==> src/rtl/vecaris_print_tx.sv <==
// Serial print transmitter: buffers each printed 16-bit word in a FIFO and sends it
// on an 8N1 UART line as four uppercase hex digits followed by a line feed.
module vecaris_print_tx #(
    parameter int CLKS_PER_BIT = 16,
    parameter int FIFO_DEPTH   = 8
) (
    input  logic        clk,
    input  logic        rst,
    input  logic        print_en,
    input  logic [15:0] print_data,
    input  logic        end_sig,
    output logic        tx,
    output logic        busy,
    output logic        overflow,
    output logic        done
);
    localparam int               PTR_W    = $clog2(FIFO_DEPTH);
    localparam int               CNT_W    = PTR_W + 1;
    localparam logic [15:0]      BIT_LAST = 16'(CLKS_PER_BIT - 1);
    localparam logic [CNT_W-1:0] FULL_CNT = CNT_W'(FIFO_DEPTH);

    typedef enum logic [1:0] {IDLE, START, DATA, STOP} state_t;

    state_t           state_q, state_d;
    logic [15:0]      tmr_q, tmr_d;
    logic [2:0]       bit_q, bit_d;
    logic [2:0]       idx_q, idx_d;
    logic [15:0]      word_q, word_d;
    logic [15:0]      mem_q [FIFO_DEPTH];
    logic [PTR_W-1:0] wr_ptr_q, wr_ptr_d;
    logic [PTR_W-1:0] rd_ptr_q, rd_ptr_d;
    logic [CNT_W-1:0] count_q, count_d;
    logic             overflow_q, overflow_d;
    logic             end_seen_q, end_seen_d;
    logic             tx_q, tx_d;
    logic             busy_q, busy_d;
    logic             done_q, done_d;
    logic             pop, push, full, tmr_last;
    logic [7:0]       char_d;

    function automatic logic [7:0] nib_ascii(input logic [3:0] n);
        logic [7:0] c;
        if (n < 4'd10) c = 8'h30 + {4'h0, n};
        else           c = 8'h37 + {4'h0, n};
        return c;
    endfunction

    function automatic logic [7:0] char_of(input logic [15:0] w, input logic [2:0] idx);
        logic [7:0] c;
        case (idx)
            3'd0:    c = nib_ascii(w[15:12]);
            3'd1:    c = nib_ascii(w[11:8]);
            3'd2:    c = nib_ascii(w[7:4]);
            3'd3:    c = nib_ascii(w[3:0]);
            default: c = 8'h0A;
        endcase
        return c;
    endfunction

    always_comb begin
        full     = (count_q == FULL_CNT);
        pop      = (state_q == IDLE) && (count_q != '0);
        // A full FIFO still accepts a strobe on the edge that pops its head.
        push     = print_en && (!full || pop);
        tmr_last = (tmr_q == BIT_LAST);

        state_d = state_q;
        tmr_d   = tmr_q;
        bit_d   = bit_q;
        idx_d   = idx_q;
        word_d  = word_q;

        case (state_q)
            IDLE: begin
                if (pop) begin
                    word_d  = mem_q[rd_ptr_q];
                    idx_d   = 3'd0;
                    tmr_d   = '0;
                    state_d = START;
                end
            end
            START: begin
                if (tmr_last) begin
                    tmr_d   = '0;
                    bit_d   = 3'd0;
                    state_d = DATA;
                end else begin
                    tmr_d = tmr_q + 16'd1;
                end
            end
            DATA: begin
                if (tmr_last) begin
                    tmr_d = '0;
                    if (bit_q == 3'd7) state_d = STOP;
                    else               bit_d   = bit_q + 3'd1;
                end else begin
                    tmr_d = tmr_q + 16'd1;
                end
            end
            STOP: begin
                if (tmr_last) begin
                    tmr_d = '0;
                    if (idx_q == 3'd4) begin
                        state_d = IDLE;
                    end else begin
                        idx_d   = idx_q + 3'd1;
                        state_d = START;
                    end
                end else begin
                    tmr_d = tmr_q + 16'd1;
                end
            end
        endcase

        wr_ptr_d   = push ? wr_ptr_q + PTR_W'(1) : wr_ptr_q;
        rd_ptr_d   = pop  ? rd_ptr_q + PTR_W'(1) : rd_ptr_q;
        count_d    = count_q + CNT_W'(push) - CNT_W'(pop);
        overflow_d = overflow_q | (print_en & full & ~pop);
        end_seen_d = end_seen_q | end_sig;

        // Outputs are registered from the next state so tx leads the state by no cycle.
        char_d = char_of(word_d, idx_d);
        case (state_d)
            START:   tx_d = 1'b0;
            DATA:    tx_d = char_d[bit_d];
            default: tx_d = 1'b1;
        endcase
        busy_d = (count_q != '0) || (state_d != IDLE);
        done_d = end_seen_d && !busy_d;
    end

    always_ff @(posedge clk) begin
        if (push) mem_q[wr_ptr_q] <= print_data;
        word_q <= word_d;
        if (!rst) begin
            state_q    <= IDLE;
            tmr_q      <= '0;
            bit_q      <= '0;
            idx_q      <= '0;
            wr_ptr_q   <= '0;
            rd_ptr_q   <= '0;
            count_q    <= '0;
            overflow_q <= 1'b0;
            end_seen_q <= 1'b0;
            tx_q       <= 1'b1;
            busy_q     <= 1'b0;
            done_q     <= 1'b0;
        end else begin
            state_q    <= state_d;
            tmr_q      <= tmr_d;
            bit_q      <= bit_d;
            idx_q      <= idx_d;
            wr_ptr_q   <= wr_ptr_d;
            rd_ptr_q   <= rd_ptr_d;
            count_q    <= count_d;
            overflow_q <= overflow_d;
            end_seen_q <= end_seen_d;
            tx_q       <= tx_d;
            busy_q     <= busy_d;
            done_q     <= done_d;
        end
    end

    assign tx       = tx_q;
    assign busy     = busy_q;
    assign overflow = overflow_q;
    assign done     = done_q;
endmodule

==> config.mk <==
export PLATFORM = ihp-sg13g2
export DESIGN_NAME = vecaris_print_tx
export DESIGN_NICKNAME = d
export VERILOG_FILES = /design/src/rtl/vecaris_print_tx.sv
export SDC_FILE = /design/constraint.sdc
export NUM_CORES = 1
export LEC_CHECK = 0
export ABC_AREA = 1
export BUFFER_PORTS_ARGS = -buffer_cell sg13g2_buf_2
export CORE_UTILIZATION = 40
export DETAILED_ROUTE_END_ITERATION = 8
export HOLD_SLACK_MARGIN = 0.03
export SLEW_MARGIN = 5
export SYNTH_ARGS = -nofsm -noshare
export SYNTH_HDL_FRONTEND = slang
export SYNTH_SLANG_ARGS = --single-unit
==> constraint.sdc <==
create_clock -name clk -period 3.7 [get_ports clk]
set_input_delay 0.185 -clock clk [delete_from_list [all_inputs] [get_ports clk]]
set_output_delay 0.185 -clock clk [all_outputs]
set_load 0.01 [all_outputs]
# Yosys cells after proc, flatten, opt, wreduce, memory -nomap -nowiden
# Memories as Yosys holds them, arrays and structs flattened. A register that Yosys moved wholly into a read port is not among the register bits.
# Index checks and enable logic that the tools add are counted.
[op_classes]
n_addsub = 15
n_lt_le_gt_ge = 5
n_eq_ne = 13
mux = 32
n_bitwise = 5
n_reduce_logical = 12
[ops]
columns = ["op", "n"]
rows = [
  ["$mux 16", 4],
  ["$add 6x4->7 const A", 8],
  ["$pmux 16 s2", 1],
  ["$pmux 8 s4", 1],
  ["$mux 7", 4],
  ["$mux 3", 8],
  ["$add 16x1->16 const B", 1],
  ["$eq 16x4->1 const B", 1],
  ["$lt 4x4->1 const B", 4],
  ["$add 3x1->3 const B", 4],
  ["$pmux 3 s2", 2],
  ["$mux 2", 5],
  ["$pmux 2 s4", 1],
  ["$eq 2x2->1 const B", 3],
  ["$eq 3x2->1 const B", 2],
  ["$eq 3x3->1 const B", 2],
  ["$add 4x1->4", 1],
  ["$eq 2x1->1 const B", 2],
  ["$eq 4x4->1 const B", 1],
  ["$lt 3x4->1 const B", 1],
  ["$mux 1", 4],
  ["$reduce_bool 4->1", 1],
  ["$sub 4x1->4", 1],
  ["$bmux 1 s3", 1],
  ["13 further kinds", 19],
]
[totals]
reg_bits = 55
ram_bits = 128
input_bits = 20
output_inout_bits = 4
elab_cells = 96
n_memories = 1
[mem_list]
columns = ["name", "depth", "word_bits", "rd", "rd_clocked_by_memory_dff", "wr", "line", "source"]
rows = [
  ["mem_q", 8, 16, 1, 1, 1, "29", "logic [15:0] mem_q [FIFO_DEPTH];"],
]

# Longest topological paths before layout
# Gate-level depths: netlist of the first run.
[logic_depth]
depth_word = 10
ltp_mapped = 21
depth_no_buf = 19

# Worst setup path after synthesis of the first run
# No wires, ideal clock.
[synth_timing]
kind = "register to register"
startpoint = "reg tmr_q[0]"
endpoint = "reg tx_q, in the netlist tx"
setup_time_ns = 0.121
arrival_time_ns = 1.505
path_slack_ns = 2.075
stages_incl_launch_ff = 19
path_cell_list = "dfrbpq_1 > nand2_2 > nor3_2 > nand3_1 > buf_4 > nor2b_2 > nand3_1 > nand2_2 > nor2b_2 > nand2_2 > nor2b_2 > nand2_2 > nand2_2 > nor2_1 > nand2_2 > nand2_2 > nand2_2 > nand2_2 > a21oi_2"
[synth_via]
elab_chain_len = 8
elab_cells_between_ends = 20
[synth_rtl]
columns = ["element", "line", "source"]
rows = [
  ["from (decl)", "25", "logic [15:0] tmr_q, tmr_d;"],
  ["from (signal assigned)", "150", "tmr_q <= tmr_d;"],
  ["$eq 16x4->1 (*)", "65", "tmr_last = (tmr_q == BIT_LAST);"],
  ["$mux 3", "101", "if (tmr_last) begin"],
  ["$pmux 3 s2", "73", "case (state_q)"],
  ["$eq 3x2->1, or another cell as far along", "50", "case (idx)"],
  ["$pmux 8 s4", "50", ""],
  ["$bmux 1 s3", "125", "DATA: tx_d = char_d[bit_d];"],
  ["$mux 1 (implied by the code)", "125", ""],
  ["$pmux 1 s2 (*)", "123", "case (state_d)"],
  ["to (signal assigned)", "158", "tx_q <= tx_d;"],
  ["to (decl)", "35", "logic tx_q, tx_d;"],
]
# Every way passes the cells marked *; elsewhere a longest branch is shown, timed or not. The select of a mux whose other input is x is not followed.
# A chain may end at the register's enable or synchronous reset.

# Final worst setup path of the first run
[layout_timing]
startpoint = "reg count_q[2]"
endpoint = "reg tx_q, in the netlist tx"
[layout_via]
elab_chain_len = 10
elab_cells_between_ends = 34
[layout_rtl]
columns = ["element", "line", "source"]
rows = [
  ["from (decl)", "32", "logic [CNT_W-1:0] count_q, count_d;"],
  ["from (signal assigned)", "155", "count_q <= count_d;"],
  ["$reduce_bool 4->1 (*)", "62", "pop = (state_q == IDLE) && (count_q != '0);"],
  ["$logic_and 1x1->1 (*)", "62", ""],
  ["$mux 16", "75", "if (pop) begin"],
  ["$mux 16", "73", ""],
  ["$add 6x4->7, or another cell as far along", "44", "else c = 8'h37 + {4'h0, n};"],
  ["$mux 7", "43", "if (n < 4'd10) c = 8'h30 + {4'h0, n};"],
  ["$pmux 8 s4", "50", ""],
  ["$bmux 1 s3", "125", ""],
  ["$mux 1 (implied by the code)", "125", ""],
  ["$pmux 1 s2 (*)", "123", ""],
]
# Marked as above.

==> results of run 1 <==
area by class of cell:
type	count	area (um^2)	area share
Timing Repair Buffer	104	824	0.0405
Multi-Input combinational cell	796	6810	0.335
Inverter	121	684	0.0337
Tie cell	186	1350	0.0664
Clock inverter	6	32.7	0.00161
Clock buffer	49	1500	0.0740
Sequential cell	186	9110	0.448
Yosys cell counts (2+ instances only):
cell	count	area share
nand2_1	253	0.11
dfrbpq_1	186	0.53
o21ai_1	171	0.090
inv_1	117	0.037
nor2_1	87	0.037
nand3_1	67	0.035
a21oi_1	62	0.033
buf_1	38	0.016
nand2b_1	32	0.017
nor3_1	23	0.012
nor2b_1	22	0.012
nand3b_1	20	0.015
nand2_2	17	0.011
buf_2	16	0.0085
nor2_2	9	0.0057
a22oi_1	8	0.0051
buf_4	6	0.0051
nor2b_2	6	0.0044
and2_1	5	0.0026
nand4_1	4	0.0025
a21oi_2	2	0.0017
inv_4	2	0.0013
xor2_1	2	0.0017
worst reg2reg max path: stages, from the launching register on:
cell      delay (ns)
dfrbpq_1        0.21
nor3_1          0.15
nor2b_2         0.17
nor2_1          0.14
inv_8           0.05
buf_1           0.12
buf_1           0.19
buf_1           0.17
nand2_1         0.06
nor2b_1         0.11
nor2_1          0.09
inv_1           0.06
nand2_1         0.04
nand2_1         0.07
nand2_1         0.05
nand2_1         0.06
nor2_1          0.07
nor2b_2         0.04
nor2b_1         0.07
a21oi_2         0.07
nand2_2         0.04
a21oi_2         0.04
power by group:
group          total [mW]  internal (mW)  switching [mW]
Combinational        1.54          0.581           0.961
Clock                1.92           1.29           0.635
Sequential           3.54           3.39           0.154
stage by stage:
step / std cells / cell area, um^2 / setup WS (ns)
2_1_floorplan: 1350 / 18500 / 2.07
3_3_place_gp: 1390 / 18700 / 1.54
3_5_place_dp: 1390 / 18700 / 1.48
4_1_cts: 1448 / 20300 / 1.47
5_1_grt: 1448 / 20300 / 1.23
6_report: 1448 / 20300 / 1.49
how the worst max path moves through the flow:
stage	end	slack, ns	cells after the start
2_1_floorplan	tx$_SDFF_PN1_	2.07	18
3_3_place_gp	tx$_SDFF_PN1_	1.54	21
3_5_place_dp	tx$_SDFF_PN1_	1.48	21
4_1_cts	tx$_SDFF_PN1_	1.47	21
5_1_grt	tx$_SDFF_PN1_	1.23	21
6_report	tx$_SDFF_PN1_	1.49	21
state kept, by name (all words and copies together) (netlist names), 3 cells and up, named ones only:
register,flops
bit_q,3
count_q,4
idx_q,3
mem_q,128
rd_ptr_q,3
tmr_q,16
word_q,16
wr_ptr_q,3
kinds of logic after synthesis:
kind of cell | Yosys count | synth area share
other | 1 | 0.000423
AOI/OAI and AO/OA | 243 | 0.130
and+or+nand+nor | 550 | 0.265
xor gates and xnor gates | 3 | 0.00254
buffers and inverters | 182 | 0.0709
DFF | 186 | 0.531
metal layers:
metal,routed length (um),track usage
Metal4,904,0.000373
Metal3,14000,0.119
Metal2,15700,0.174
Metal5,32,0
==> run metrics, run 1 <==
status finished with violations; failing checks max-fanout violations; later-pin clock latency in the skew report 0.38 ns; htree depth 5; Synth Warn # 1; layout cell share with drive strength beyond 1 0.0773; Req. time, crit path 3.95 ns; # port buffers 23; fill count 2512; commonest cells after routing, fill and taps aside nand2_1, dfrbpq_1, tiehi, o21ai_1, inv_1; CP endpoint kind register; FF-to-FF End tx$_SDFF_PN1_; Worst setup SP type register; flop2flop setup slack 1.49 ns; CP startpoint count_q[2]$_SDFF_PN0_; CP Buf/Inv Count 5; Max Root-Sink Buffers 3; Routed Antenna Nets 0; P_leak 1450 nW; total track usage 0.0721; hold buffer count at CTS 3; Final nets 1464; Via Count 7855; critical path's largest stage delay 0.21 ns; clock root buffer master buf_8; Starting Density 0.407; first-pass GRT wire length 50300 um; core area 42100 um^2; Synth Instances 1165; Worst VDD drop 4.10 mV; Final Hold Fails 0; CTS Buf Count 49; Final Max Slew Viols 0; hold wc startpoint print_data[12]; Worst R2R Start count_q[2]$_SDFF_PN0_; Crit Path Class register to register; RSZ-0062 raised after global routing no; Cell Chain, Critical Path nor3_1 > nor2b_2 > nor2_1 > inv_8 > buf_1 > buf_1 > buf_1 > nand2_1 > nor2b_1 > nor2_1 > inv_1 > nand2_1 > nand2_1 > nand2_1 > nand2_1 > nor2_1 > nor2b_2 > nor2b_1 > a21oi_2 > nand2_2 > a21oi_2; die area 58600 um^2; Slowest-stage cell, CP dfrbpq_1; post-layout power 7.01 mW; # clock sinks 186; CTS tree done; setup TNS 0 ns; endpoints failing setup 0; first-pass iteration count of the detailed router 4; CP top delay family simple AND/OR/NAND/NOR gates; worst r2r path cells 21; CTS resizes 0; power density cells 345 nW/um^2; Hold Crit Depth 3; max-fanout violation count 1; WL final 30600 um; WP data arrival 2.46 ns; fin crit period 2.21 ns; sequential fraction of the synthesis area 0.531; hold endpoint mem_q[0][12]$_DFFE_PP_; final core occ 0.482; Seq cells post-synth 186; library cells used by synthesis 33; commonest non-fill, non-tap cell in the layout nand2_1; post-CTS setup buffers 0; DP Wirelength 22800 um; Ports 24; global route overflow 0; Synth Area per Inst 14.7 um^2; CP dominant cell by count nand2_1; DR WL/cell 21.1 um; ys flop type dfrbpq_1; Worst Hold Class input pin to register; largest net degree at the start of global routing 17; Worst-path clk slew 0.03 ns; tap cells 0; vias in the first global route 8136; area growth from synthesis to final layout 18.5%; gpl congestion 0.457; Worst Path Max Fanout 8; Die Wd 242 um; worst clock skew 0.00920 ns; worst hold slack 0.122 ns; max_cap viols 0; Via density 5.42; initial antenna violation count 0; Post-Syn Area 17100 um^2; Die Y-Extent 242 um; Tcrit/Tclk final 0.597; FMAX 0.453 GHz; Iteration-0 DRC Markers 308; FP Rows 54; DR DRC count 0; antenna cells 0; Relative slew margins 0.869; Worst-Margin Slew 0.329 ns
Note: power is estimated with default switching activity, not from simulation.
==> run 2, diff against run 1 <==
Settings changed: ABC_AREA 1 to 0.
Clock period 3.7 ns to 2.3 ns, I/O delays scaled along.
==> run metrics, run 2 <==
Synth area leaders dfrbpq_1, mux2_1, mux4_1, buf_1, nor2_1 (was dfrbpq_1, nand2_1, o21ai_1, inv_1, nor2_1); P_leak 1450 nW (about the same); Cell Chain, Critical Path nor4_1 > and4_1 > a21oi_1 > a221oi_1 > buf_1 > a22oi_1 > and2_1 > a21oi_1 > a22oi_1 > a21o_1 (was nor3_1 > nor2b_2 > nor2_1 > inv_8 > buf_1 > buf_1 > buf_1 > nand2_1 > nor2b_1 > nor2_1 > inv_1 > nand2_1 > nand2_1 > nand2_1 > nand2_1 > nor2_1 > nor2b_2 > nor2b_1 > a21oi_2 > nand2_2 > a21oi_2); DP Area 18200 um^2 (was 18700 um^2); Die Wd 240 um (was 242 um); max reg flops 128 (unchanged); first-pass iteration count of the detailed router 5 (was 4); failing checks max-fanout violations (unchanged); largest net degree at the start of global routing 17 (unchanged); Final Cell Area 20000 um^2 (was 20300 um^2); Largest regs mem_q (128), tmr_q (16), word_q (16) (unchanged); post-CTS setup buffers 0 (unchanged); Crit Path Class register to register (unchanged); antenna cells 0 (unchanged); Final nets 1035 (was 1464); tap cells 0 (unchanged); Iteration-0 DRC Markers 301 (was 308); Tcrit/Tclk final 0.897 (was 0.597); max_cap viols 0 (unchanged); worst clock skew 0.00858 ns (was 0.00920 ns); WL final 26800 um (was 30600 um); CP top delay family simple AND/OR/NAND/NOR gates (unchanged); global route overflow 0 (unchanged); CP Buf/Inv Count 1 (was 5); Worst VDD drop 11.4 mV (was 4.10 mV); Slowest-stage cell, CP nor4_1 (was dfrbpq_1); gpl congestion 0.457 (about the same); ys flop type dfrbpq_1 (unchanged); Worst Hold Class input pin to register (unchanged); Synth Area per Inst 22.2 um^2 (was 14.7 um^2); FP Rows 53 (was 54); Via density 5.79 (was 5.42); library cells used by synthesis 35 (was 33); later-pin clock latency in the skew report 0.37 ns (was 0.38 ns); CP endpoint kind register (unchanged); CTS tree done (unchanged); Synth Warn # 1 (unchanged); Final Max Slew Viols 0 (unchanged); # clock sinks 186 (unchanged); sequential fraction of the synthesis area 0.540 (was 0.531); commonest non-fill, non-tap cell in the layout mux2_1 (was nand2_1); final core occ 0.487 (was 0.482); Die Y-Extent 240 um (was 242 um); DR DRC count 0 (unchanged); worst hold slack 0.0811 ns (was 0.122 ns); Req. time, crit path 2.55 ns (was 3.95 ns); total track usage 0.0633 (was 0.0721); status finished with violations (unchanged); top-count cell post-synth mux2_1 (was nand2_1); Max Root-Sink Buffers 3 (unchanged); vias in the first global route 6423 (was 8136); commonest cells after routing, fill and taps aside mux2_1, dfrbpq_1, tiehi, nor2_1, buf_1 (was nand2_1, dfrbpq_1, tiehi, o21ai_1, inv_1); Worst setup SP type register (unchanged); critical path's largest stage delay 0.38 ns (was 0.21 ns); top cell type by total area after synthesis dfrbpq_1 (unchanged); RSZ-0062 raised after global routing no (unchanged); fin crit period 2.06 ns (was 2.21 ns); Synth top area share 0.540 (was 0.531); power density cells 538 nW/um^2 (was 345 nW/um^2); endpoints failing setup 0 (unchanged); DR WL/cell 26.3 um (was 21.1 um); Relative slew margins 0.798 (was 0.869); CTS Buf Count 49 (unchanged); Final Hold Fails 0 (unchanged); die area 57800 um^2 (was 58600 um^2); Biggest register mem_q (unchanged); Starting Density 0.411 (was 0.407); DP Wirelength 19400 um (was 22800 um); Via Count 5901 (was 7855); layout cell share with drive strength beyond 1 0.0932 (was 0.0773); htree depth 5 (unchanged); Worst Path Max Fanout 8 (unchanged); Worst-path clk slew 0.03 ns (about the same); core area 41100 um^2 (was 42100 um^2); FMAX 0.485 GHz (was 0.453 GHz); setup TNS 0 ns (unchanged); initial antenna violation count 0 (unchanged); fill count 2245 (was 2512); Worst-Margin Slew 0.507 ns (was 0.329 ns); first-pass GRT wire length 42700 um (was 50300 um); WP data arrival 2.31 ns (was 2.46 ns); max-fanout violation count 1 (unchanged); CTS resizes 0 (unchanged); area growth from synthesis to final layout 18.5% (about the same); Ports 24 (unchanged); Seq cells post-synth 186 (unchanged); Routed Antenna Nets 0 (unchanged); hold buffer count at CTS 18 (was 3); clock root buffer master buf_8 (unchanged); Post-Syn Area 16900 um^2 (was 17100 um^2); Commonest cells post-synth mux2_1, dfrbpq_1, buf_1, nor2_1, a21oi_1 (was nand2_1, dfrbpq_1, o21ai_1); # port buffers 23 (unchanged); Synth Instances 761 (was 1165)
==> run 2: cell count changes in the layout (fill, tap and decap cells not counted), sizes merged, moves of 12 or more <==
cell / before / now
nand3b: 20 / 7
nand2: 270 / 28
nand2b: 33 / 9
a21oi: 64 / 35
nand3: 67 / 14
nor2b: 28 / 6
inv: 127 / 29
mux4: 0 / 24
nor3: 24 / 12
nor2: 96 / 48
mux2: 0 / 192
buf: 150 / 126
o21ai: 171 / 19
dlygate4sd3: 3 / 18
==> run 2: kinds of logic after synthesis <==
kind of cell,synth area share
flip-flops,0.540
AND/OR/NAND/NOR,0.0922
multiplexers,0.261
buffers and inverters,0.0490
XOR/XNOR,0.0120
AO/OA/AOI/OAI,0.0453
other,0.000430
==> run 2: final cells by class <==
class                      count  area, um^2  share of cell area
clock inverter                 6        32.7             0.00163
clock buffer                  49        1500              0.0752
tie                          186        1350              0.0675
inverter                      23         125             0.00626
multi-input combinational    474        6920               0.346
timing repair buffer          95         945              0.0473
sequential                   186        9110               0.456
==> run 2: path summary, 6_finish.rpt <==
check,from,slack (ns),depth (start not counted),endpoint
setup / recovery,tmr_q[11]$_SDFFE_PN0P_,0.24,10,tx$_SDFF_PN1_
hold / removal,print_en,0.08,4,overflow$_SDFF_PN0_
setup reg to reg,tmr_q[11]$_SDFFE_PN0P_,0.24,10,tx$_SDFF_PN1_
hold reg to reg,tmr_q[3]$_SDFFE_PN0P_,0.29,1,tmr_q[3]$_SDFFE_PN0P_
==> run 2: worst reg2reg max path, stage by stage (launching register included) <==
cell and delay [ns]:
dfrbpq_1 0.19, nor4_1 0.38, and4_1 0.31, a21oi_1 0.09, a221oi_1 0.34, buf_1 0.18
a22oi_1 0.07, and2_1 0.11, a21oi_1 0.08, a22oi_1 0.07, a21o_1 0.12
==> run 2: layer usage <==
metal	GRT usage	wire [um]	share of wire
Metal5	0	15	0.00056
Metal2	0.151	14300	0.53
Metal3	0.106	12300	0.46
Metal4	0	200	0.0075
==> run 2: per-stage QoR <==
| step | instances | total power, mW | setup WS, ns |
|---|---|---|---|
| 6_report | 1019 | 10.8 | 0.236 |
| 5_1_grt | 1019 | 11.2 | 0.0532 |
| 4_1_cts | 1019 | 10.8 | 0.247 |
| 3_5_place_dp | 946 | 7.67 | 0.265 |
| 3_3_place_gp | 946 | 7.64 | 0.265 |
| 2_1_floorplan | 946 | 7.25 | 0.538 |
==> run 2: report_power, final <==
part           total (mW)  switching (mW)  internal, mW
Clock                3.11            1.04          2.07
Sequential           5.58           0.250          5.33
Combinational        2.06           0.907          1.15
Total                10.8            2.20          8.55
==> run 3, diff against run 2 <==
Settings changed: CORE_ASPECT_RATIO set to 2.
==> run metrics, run 3 (synthesized netlist as in run 2, its figures left out) <==
max_cap viols 0 (unchanged); RSZ-0062 raised after global routing no (unchanged); fin crit period 2.06 ns (about the same); gpl congestion 0.459 (was 0.457); DP Wirelength 21400 um (was 19400 um); Final Max Slew Viols 0 (unchanged); Metal3 routed WL 9980 um (was 12300 um); placed cell count 948 (was 946); max layer used Metal4 (was Metal5); core area 41500 um^2 (was 41100 um^2); area growth from synthesis to final layout 21.8% (was 18.5%); layout cell share with drive strength beyond 1 0.0924 (was 0.0932); CTS Buf Count 49 (unchanged); Ports 24 (unchanged); tap cells 0 (unchanged); wl on Metal2 16900 um (was 14300 um); endpoints failing setup 0 (unchanged); Final nets 1023 (was 1035); Worst-Margin Slew 0.465 ns (was 0.507 ns); post-CTS setup buffers 0 (unchanged); clock root buffer master buf_16 (was buf_8); DR DRC count 0 (unchanged); htree depth 5 (unchanged); Largest regs mem_q (128), tmr_q (16), word_q (16) (unchanged); Crit Path Class register to register (unchanged); CTS tree done (unchanged); FP Rows 76 (was 53); Die Wd 180 um (was 240 um); Clk pwr share 0.356 (was 0.289); Worst-path clk slew 0.02 ns (was 0.03 ns); CP endpoint kind register (unchanged); later-pin clock latency in the skew report 0.30 ns (was 0.37 ns); Via density 5.91 (was 5.79); max reg flops 128 (unchanged); first-pass GRT wire length 44400 um (was 42700 um); WP data arrival 2.24 ns (was 2.31 ns); Relative slew margins 0.815 (was 0.798); P_sw 2.41 mW (was 2.20 mW); vias in the first global route 6241 (was 6423); commonest cells after routing, fill and taps aside mux2_1, dfrbpq_1, tiehi, buf_16, nor2_1 (was mux2_1, dfrbpq_1, tiehi, nor2_1, buf_1); # port buffers 23 (unchanged); Req. time, crit path 2.48 ns (was 2.55 ns); Metal4 wire length 1710 um (was 200 um); combinational fraction of design power 0.178 (was 0.191); die area 58600 um^2 (was 57800 um^2); worst clock skew 0.00925 ns (was 0.00858 ns); P_leak 1450 nW (about the same); FMAX 0.485 GHz (about the same); Worst Hold Class input pin to register (unchanged); first-pass iteration count of the detailed router 4 (was 5); max-fanout violation count 1 (unchanged); Final Non-Filler Cells 1007 (was 1019); failing checks max-fanout violations (unchanged); DR WL/cell 28.4 um (was 26.3 um); Worst Path Max Fanout 8 (unchanged); share of power burned in registers 0.466 (was 0.519); Final Hold Fails 0 (unchanged); Die Y-Extent 325 um (was 240 um); commonest non-fill, non-tap cell in the layout mux2_1 (unchanged); Starting Density 0.406 (was 0.411); status finished with violations (unchanged); Pint 9.59 mW (was 8.55 mW); global route overflow 0 (unchanged); # clock sinks 186 (unchanged); Tcrit/Tclk final 0.897 (about the same); Biggest register mem_q (unchanged); total track usage 0.0676 (was 0.0633); Worst VDD drop 4.44 mV (was 11.4 mV); setup TNS 0 ns (unchanged); antenna cells 0 (unchanged); switching share of power 0.201 (was 0.204); Iteration-0 DRC Markers 311 (was 301); largest net degree at the start of global routing 17 (unchanged); Max Root-Sink Buffers 3 (unchanged); initial antenna violation count 0 (unchanged); Routed Antenna Nets 0 (unchanged); Via Count 5956 (was 5901); power density cells 584 nW/um^2 (was 538 nW/um^2); post-layout power 12.0 mW (was 10.8 mW); WL final 28600 um (was 26800 um); Worst setup SP type register (unchanged)
## run 3: cell count changes in the layout (fill, tap and decap cells not counted), sizes merged
cell         delta
buf             +2
dlygate4sd3    -14
## run 3: layout make-up
cell class / instances / area (um^2)
clock buffers: 49 / 2220
clock inverters: 6 / 32.7
fillers: 2301 / 21000
inverters: 23 / 125
multi-input cells: 474 / 6920
flip-flops and latches: 186 / 9110
tie cells: 186 / 1350
repair buffers: 83 / 782
## run 3: metrics by stage
stage                     worst slack (ns)  cell area (um^2)  hold slack, ns   util
final                                0.237             20500          0.0703  0.495
after floorplan                      0.538             18200           0.258      -
after detailed placement             0.255             18200           0.282  0.439
after CTS                            0.251             20500          0.0323  0.494
after global placement               0.205             18200           0.272  0.439
after global routing                0.0574             20500          0.0308  0.495
## run 3: worst max-delay path: stages (launching register included)
cell and delay (ns):
dfrbpq_1 0.27, buf_1 0.23, mux2_1 0.21, mux4_1 0.22
a21oi_1 0.17, inv_1 0.12, o21ai_1 0.12, nand2b_1 0.13
nand4_1 0.17, a22oi_1 0.12, a22oi_1 0.07, a21o_1 0.13
## run 3: worst paths after layout
check,from,endpoint,slack [ns],cells after the start
min reg2reg,tmr_q[3]$_SDFFE_PN0P_,tmr_q[3]$_SDFFE_PN0P_,0.29,1
max,register,tx$_SDFF_PN1_,0.24,11
min,print_data[14],mem_q[6][14]$_DFFE_PP_,0.07,2
max reg2reg,register,tx$_SDFF_PN1_,0.24,11
## run 3: power groups by stage
stage | sequential [mW] | combinational (mW) | clock, mW
floorplan | 5.50 | 1.75 | 0
global placement | 5.62 | 2.12 | 0
CTS | 5.60 | 2.16 | 4.31
detailed placement | 5.63 | 2.14 | 0
global route | 5.65 | 2.34 | 4.46
finish | 5.59 | 2.14 | 4.27
## run 3: repair_timing
item	4_1_cts	5_1_grt
hold endpoints to repair	6	5
gates resized for setup	0	0
hold buffers	2	2
## run 3: layer usage
layer,global-route usage,vias to the layer above
Metal5,0,-
Metal4,0.00636,0
Metal3,0.0826,135
Metal2,0.196,2633
Metal1,-,3188
